--- src/rtl/arb_pkg.sv ---
// Shared types and constants for the round-robin grant arbiter.
package arb_pkg;

  localparam int N_REQ_DEFAULT = 2;

  typedef logic [N_REQ_DEFAULT-1:0] req_vec_t;

  function automatic req_vec_t onehot(input int unsigned idx);
    req_vec_t v;
    v = '0;
    v[idx] = 1'b1;
    return v;
  endfunction

endpackage

--- src/rtl/arb_if.sv ---
// Request/grant bundle between the arbiter, its driver and passive observers.
interface arb_if #(
  parameter int N_REQ = arb_pkg::N_REQ_DEFAULT
) (
  input logic clk
);
  // request is level-sensitive and sampled on posedge clk; grant is a flop
  // output, one-hot or all-zero, and is held while its owner keeps requesting.
  logic             rst;
  logic [N_REQ-1:0] request;
  logic [N_REQ-1:0] grant;

  modport DUT     (input clk, rst, request, output grant);
  modport TEST    (input clk, grant, output request, rst);
  modport MONITOR (input clk, rst, request, grant);
endinterface

--- src/rtl/rr_pick.sv ---
// Combinational round-robin search: first requester after 'last', wrapping.
module rr_pick #(
  parameter int N_REQ = arb_pkg::N_REQ_DEFAULT,
  parameter int IW    = $clog2(N_REQ)
) (
  input  logic [N_REQ-1:0] request,
  input  logic [IW-1:0]    last,
  output logic             found,
  output logic [IW-1:0]    idx
);

  // Walk offsets from farthest to nearest so the nearest hit is written last.
  always_comb begin
    int cand;
    found = 1'b0;
    idx   = '0;
    cand  = 0;
    for (int i = N_REQ; i >= 1; i--) begin
      cand = int'(last) + i;
      if (cand >= N_REQ) cand = cand - N_REQ;
      if (request[cand]) begin
        found = 1'b1;
        idx   = IW'(cand);
      end
    end
  end

endmodule

--- src/rtl/arb_grant2.sv ---
// Registered round-robin arbiter: holder keeps the grant while requesting.
module arb_grant2
  import arb_pkg::*;
#(
  parameter int N_REQ = N_REQ_DEFAULT
) (
  input logic clk,
  input logic rst,
  arb_if.DUT  bus
);

  localparam int IW = $clog2(N_REQ);

  logic [N_REQ-1:0] grant_q;
  logic [IW-1:0]    last_q;
  logic             found;
  logic [IW-1:0]    idx;
  logic             hold;

  rr_pick #(
    .N_REQ (N_REQ),
    .IW    (IW)
  ) u_pick (
    .request (bus.request),
    .last    (last_q),
    .found   (found),
    .idx     (idx)
  );

  // grant_q is one-hot or zero, so any overlap means the holder still requests.
  assign hold = |(grant_q & bus.request);

  always_ff @(posedge clk or posedge rst) begin
    if (rst) begin
      grant_q <= '0;
      last_q  <= IW'(N_REQ - 1);
    end else if (hold) begin
      grant_q <= grant_q;
    end else if (found) begin
      grant_q      <= '0;
      grant_q[idx] <= 1'b1;
      last_q       <= idx;
    end else begin
      grant_q <= '0;
    end
  end

  assign bus.grant = grant_q;

endmodule

--- src/flat_wrapper.sv ---
// flat-port wrapper written by rule: the top's interface ports become plain ports
module arb_grant2_flat import arb_pkg::*;
#(
  parameter int N_REQ = N_REQ_DEFAULT
)
  (clk, rst, bus_rst, bus_request, bus_grant);
  arb_if #(.N_REQ(N_REQ)) bus_i (.clk(clk));
  input logic clk;
  input logic rst;
  input wire logic [$bits(bus_i.rst)-1:0] bus_rst;
  input wire logic [$bits(bus_i.request)-1:0] bus_request;
  output wire logic [$bits(bus_i.grant)-1:0] bus_grant;
  assign bus_i.rst = bus_rst;
  assign bus_i.request = bus_request;
  assign bus_grant = bus_i.grant;
  arb_grant2 #(.N_REQ(N_REQ)) u_core (.clk(clk), .rst(rst), .bus(bus_i));
endmodule
--- config.mk ---
export PLATFORM = ihp-sg13g2
export DESIGN_NAME = arb_grant2_flat
export DESIGN_NICKNAME = d
export VERILOG_FILES = /design/src/rtl/arb_pkg.sv /design/src/rtl/arb_if.sv /design/src/rtl/rr_pick.sv /design/src/rtl/arb_grant2.sv /design/src/flat_wrapper.sv
export SDC_FILE = /design/constraint.sdc
export NUM_CORES = 1
export LEC_CHECK = 0
export BUFFER_PORTS_ARGS = -buffer_cell sg13g2_buf_2
export CAP_MARGIN = 15
export CORE_AREA = 18 18 81 84
export DETAILED_ROUTE_END_ITERATION = 7
export DIE_AREA = 0 0 99 102
export GPL_TIMING_DRIVEN = 0
export HOLD_SLACK_MARGIN = 0.12
export PLACE_DENSITY = 0.3
export SLEW_MARGIN = 20
export SYNTH_ARGS = -nofsm -noshare
export SYNTH_HDL_FRONTEND = slang
export SYNTH_SLANG_ARGS = --single-unit
--- constraint.sdc ---
create_clock -name clk -period 1.3 [get_ports clk]
set_input_delay 0.13 -clock clk [delete_from_list [all_inputs] [get_ports clk]]
set_output_delay 0.13 -clock clk [all_outputs]
set_load 0.05 [all_outputs]
==> impl_metrics.toml, run 1 <==
[run_status]
outcome = "finished clean"

[critical_path]
required_ns = 1.17
path_class = "register to output pin"
crit_path_max_fanout = 5
slowest_delay_ns = 0.22
crit_family = "flip-flops"
crit_buf_inv = 1
start_kind = "register"
crit_chain = "buf_2"
worstPathArrival_ns = 0.53
slowest_stage = "dfrbpq_1"
worstSetupEndpointType = "output pin"

[synth]
mappedNetlistArea_sq_um = 268.5
synth.distinct_cells = 8
yosysWarnings = 1
ys_ff_latch = 3
synth-seq-area-share_pct = 54.74
synth_nets = 23
synthCells = 18
synth_area_per_cell_sq_um = 14.92

[clock_tree]
clock-sinks = 3
postCtsSetupBuffers = 0
hold_buffers = 0
cts_root_buf = "buf_2"
cts.clk_slew.worst_paths_ns = 0.03
cts_made_buffers = 3
ctsResizeCount = 0
clk_latency_ns = 0.13
cts_tree = "built"
cts-htree-levels = 1
cts.path.max_buffers = 2

[floorplanning]
dieHeight_um = 102
die_x_um = 99
start_util_pct = 6.697
dieArea_sq_um = 10100
core_sq_um = 4010
rows = 17
nWellTaps = 0
io_pins = 7

[finish]
utilization_pct = 8.643
insertedDiodeCount = 0
fillCellCount = 315
fin_area_sq_um = 346.6
area_growth_pct = 29.05
nets = 33
final_common_cell = "buf_2"
multi_input_area_sq_um = 105.2
fin_cells = 27
mostFrequentLayoutCells = "8 x buf_2, 4 x inv_1"
layout.area.seq_sq_um = 147.0
final_layout_size_suffix_gt1_share_pct = 29.63

[pwr]
p_leak_nw = 228.1
total_power_mw = 0.3032
power_density_nw_per_um2 = 874.9
ir_drop_v = 0.0006100

[grt]
grt.overflow.total = 0
grt.total_usage_pct = 0.9804
grt_max_degree = 7
grt_pass1_vias = 159
grt_pass1_wl_um = 943
antenna_found_initial = 0

[routing]
ant_nets = 0
wl_per_cell_um = 22.15
first_iter_violations = 13
route.metal3.wl_um = 327
dr_wl_metal4_um = 0
vias_per_cell = 5.296
first_pass_iters = 2
via_count = 143
wl_um = 598
wl_metal2_um = 270
drcViolationCount = 0

[placed_design]
place.gp.congestion = 0.4512
placed_cell_area_sq_um = 313.9
io_buffers = 5
pre_cts_slack_ns = 0.7004
place_inst = 23

[sta]
tightestPinTransition_ns = 0.1158
finalHoldViolCount = 0
rsz0062_at_grt = "false"
min_period_over_period_pct = 50.93
drv_slew = 0
tns_ns = 0
relSlewSlack_pct = 95.38
finClkSkew_ns = 0.0001676
fin_crit_ns = 0.6621
drv_fanout = 0
holdWs_ns = 0.1925
clock.fmax_ghz = 1.510
layout_setup_ws_ns = 0.6379
setup_viol = 0

[worst_hold_path]
min_path_type = "input pin to register"

[flow_run]
drv_cap = 0
==> report_power, final <==
part           internal, mW  switching (mW)  total (mW)
Sequential            0.154          0.0159       0.169
Clock                0.0472          0.0290      0.0765
Combinational        0.0199          0.0374      0.0573
==> logic make-up (layout without fill, tap and decap cells) <==
| logic type | count (synthesis) | in the layout | synth area share [%] |
|---|---|---|---|
| buffers and inverters | 3 | 12 | 6.082 |
| and+or+nand+nor | 7 | 7 | 21.62 |
| AOI/OAI and AO/OA | 5 | 5 | 17.56 |
| DFF | 3 | 3 | 54.74 |
==> area by class of cell <==
class | count | area share, %
flip-flops and latches | 3 | 42.41
multi-input cells | 12 | 30.37
repair buffers | 5 | 13.09
clock buffers | 3 | 7.853
inverters | 3 | 4.712
clock inverters | 1 | 1.571
==> state kept, by name, indices dropped and copies added, names as in the netlist <==
| name | count |
|---|---|
| u_core.bus.grant | 2 |
| u_core.last_q | 1 |
==> cells in the mapped netlist, drive strengths merged <==
library cell  number  share of area, %
nand3              3                10
dfrbpq             3                55
nor2b              1               3.4
nand2              3               8.1
o21ai              3                10
inv                3               6.1
a21oi              1               3.4
a22oi              1               4.0
==> metal layers <==
| metal | global-route usage (%) | vias to the layer above | share of wire, % |
|---|---|---|---|
| Metal4 | 0 | 0 | 0 |
| Metal1 | - | 80 | - |
| Metal2 | 2.210 | 63 | 45 |
| Metal3 | 1.747 | 0 | 55 |
| Metal5 | 0 | - | 0 |
==> worst paths after layout <==
path                                                  from                               to  slack [ns]  depth (start not counted)
max reg2reg                u_core.bus.grant[1]$_DFFE_PP0N_        u_core.last_q$_DFFE_PP1P_        0.70                          3
min reg2reg                u_core.bus.grant[0]$_DFFE_PP0N_  u_core.bus.grant[1]$_DFFE_PP0N_        0.34                          2
min in group asynchronous                              rst        u_core.last_q$_DFFE_PP1P_        0.24                          2
max                        u_core.bus.grant[1]$_DFFE_PP0N_                     bus_grant[1]        0.64                          1
min                                         bus_request[0]  u_core.bus.grant[0]$_DFFE_PP0N_        0.19                          3
max in group asynchronous                              rst  u_core.bus.grant[1]$_DFFE_PP0N_        1.04                          2
(Power assumes the default switching activity.)
==> inputs of run 2 (changes only) <==
Settings changed: ABC_AREA set to 1.
Clock period 1.3 ns to 0.8 ns, I/O delays scaled along.
==> impl_metrics.toml, run 2 <==
[clock_tree]
cts-htree-levels = 1
postCtsSetupBuffers = 0
clk_latency_ns = 0.13
cts.path.max_buffers = 2
cts_root_buf = "buf_2"
cts.clk_slew.worst_paths_ns = 0.03
cts_made_buffers = 3
clock-sinks = 3
ctsResizeCount = 0
cts_tree = "built"
hold_buffers = 0

[finish]
largest_reg_flops = 2
fillCellCount = 311
nets = 36
layout.area.seq_sq_um = 147.0
multi_input_area_sq_um = 117.9
area_growth_pct = 26.06
final_layout_size_suffix_gt1_share_pct = 46.67
fin_area_sq_um = 377.4
mostFrequentLayoutCells = "8 x buf_2, 4 x inv_1, 4 x nand2_2, 3 x nand2_1, 3 x dfrbpq_1"
insertedDiodeCount = 0
utilization_pct = 9.412
final_common_cell = "buf_2"

[synth]
synth_nets = 26
mappedNetlistArea_sq_um = 299.4
yosysMostFrequentCell = "nand2_2"
synth_top_cell_by_area = "dfrbpq_1"
synth-seq-area-share_pct = 49.09
synth.distinct_cells = 10
yosys.area.top_type_share_pct = 49.09
synth_compound_gate_area_share_pct = 12.12
synth_mux_area_share_pct = 0
synth_comb_area_leader = "simple AND/OR/NAND/NOR gates"
synth-main-ff-cell = "dfrbpq_1"
synth_commonest_cells = "4 x nand2_2, 3 x dfrbpq_1, 3 x inv_1, 3 x nand2_1"
synth-simple-area-share_pct = 27.27
synth-xor-area-share_pct = 0
yosysWarnings = 1
synth_area_per_cell_sq_um = 14.26
ys_ff_latch = 3
synthCells = 21
synth_area_leaders = "dfrbpq_1 49%, nand2_2 15%, nand2_1 7.3%, a21oi_1 6.1%, o21ai_1 6.1%"

[sta]
finalHoldViolCount = 0
clock.fmax_ghz = 1.734
drv_slew = 0
relSlewSlack_pct = 95.41
rsz0062_at_grt = "false"
tightestPinTransition_ns = 0.1151
tns_ns = 0
min_period_over_period_pct = 72.11
drv_fanout = 0
fin_crit_ns = 0.5768
finClkSkew_ns = 0.0002112
setup_viol = 0

[routing]
wl_per_cell_um = 19.00
first_iter_violations = 13
vias_per_cell = 4.667
via_count = 140
ant_nets = 0
first_pass_iters = 4
wl_um = 570
drcViolationCount = 0

[grt]
grt.overflow.total = 0
grt.total_usage_pct = 1.064
antenna_found_initial = 0
grt_pass1_wl_um = 864
grt_pass1_vias = 139
grt_max_degree = 5

[critical_path]
worstSetupEndpointType = "output pin"
cp-endpoint = "bus_grant[1]"
required_ns = 0.72
path_class = "register to output pin"
worstPathArrival_ns = 0.50
r2r-end = "u_core.bus.grant[0]$_DFFE_PP0N_"
worst-path-stages = 1
reg2reg_from = "u_core.bus.grant[0]$_DFFE_PP0N_"
slowest_delay_ns = 0.20
slowest_stage = "dfrbpq_1"
start_kind = "register"
crit_family = "flip-flops"
crit_buf_inv = 1
worstRegToRegCells = 4
cp-startpoint = "u_core.bus.grant[1]$_DFFE_PP0N_"
reg2reg_slack_ns = 0.23
crit_path_max_fanout = 3
crit_chain = "buf_2"

[floorplanning]
io_pins = 7
start_util_pct = 7.466
die_x_um = 99
dieArea_sq_um = 10100
nWellTaps = 0
dieHeight_um = 102
core_sq_um = 4010
rows = 17

[flow_run]
drv_cap = 0

[pwr]
p_leak_nw = 226.8
ir_drop_v = 0.003994
total_power_mw = 0.6571
power_density_nw_per_um2 = 1741

[run_status]
outcome = "finished clean"

[worst_hold_path]
min_path_type = "input pin to register"

[placed_design]
io_buffers = 5
placed_cell_area_sq_um = 344.7
hpwl_um = 482.1
place.gp.congestion = 0.4491
## run 2: layout make-up
type	count	share of cell area, %
inverter	5	9.135
clock inverter	1	1.442
clock buffer	3	7.212
timing repair buffer	5	12.02
multi-input combinational	13	31.25
sequential	3	38.94
## run 2: where the power goes
| part | switching, mW | internal (mW) |
|---|---|---|
| registers | 0.0328 | 0.294 |
| clock network | 0.0472 | 0.0768 |
| logic | 0.141 | 0.0652 |
| total | 0.221 | 0.436 |
## run 2: per-stage QoR
step / cells / worst slack (ns) / hold slack, ns
2_1_floorplan: 21 / 0.1125 / 0.1877
3_3_place_gp: 26 / 0.2289 / 0.3100
3_5_place_dp: 26 / 0.2268 / 0.2987
4_1_cts: 30 / 0.2071 / 0.1549
5_1_grt: 30 / 0.1668 / 0.1568
6_report: 30 / 0.2232 / 0.1534
## run 2: routing by layer
layer / routed length (um) / vias up / track usage [%]
Metal3: 228 / 0 / 1.672
Metal1: - / 83 / -
Metal5: 0 / - / 0
Metal2: 342 / 57 / 2.680
Metal4: 0 / 0 / 0
## run 2: worst min-delay path by stage
stage | from | end | cells after the start
2_1_floorplan | bus_request[1] | u_core.bus.grant[1]$_DFFE_PP0N_ | 2
3_3_place_gp | bus_request[1] | u_core.bus.grant[1]$_DFFE_PP0N_ | 3
3_5_place_dp | bus_request[1] | u_core.bus.grant[1]$_DFFE_PP0N_ | 3
4_1_cts | bus_request[1] | u_core.bus.grant[1]$_DFFE_PP0N_ | 3
5_1_grt | bus_request[1] | u_core.bus.grant[1]$_DFFE_PP0N_ | 3
6_report | bus_request[1] | u_core.bus.grant[1]$_DFFE_PP0N_ | 3
## run 2: cell families (layout without fill, tap and decap cells)
family,count (synthesis),count (layout)
compound gates,4,4
simple gates,9,9
flops,3,3
buf+inv,5,14
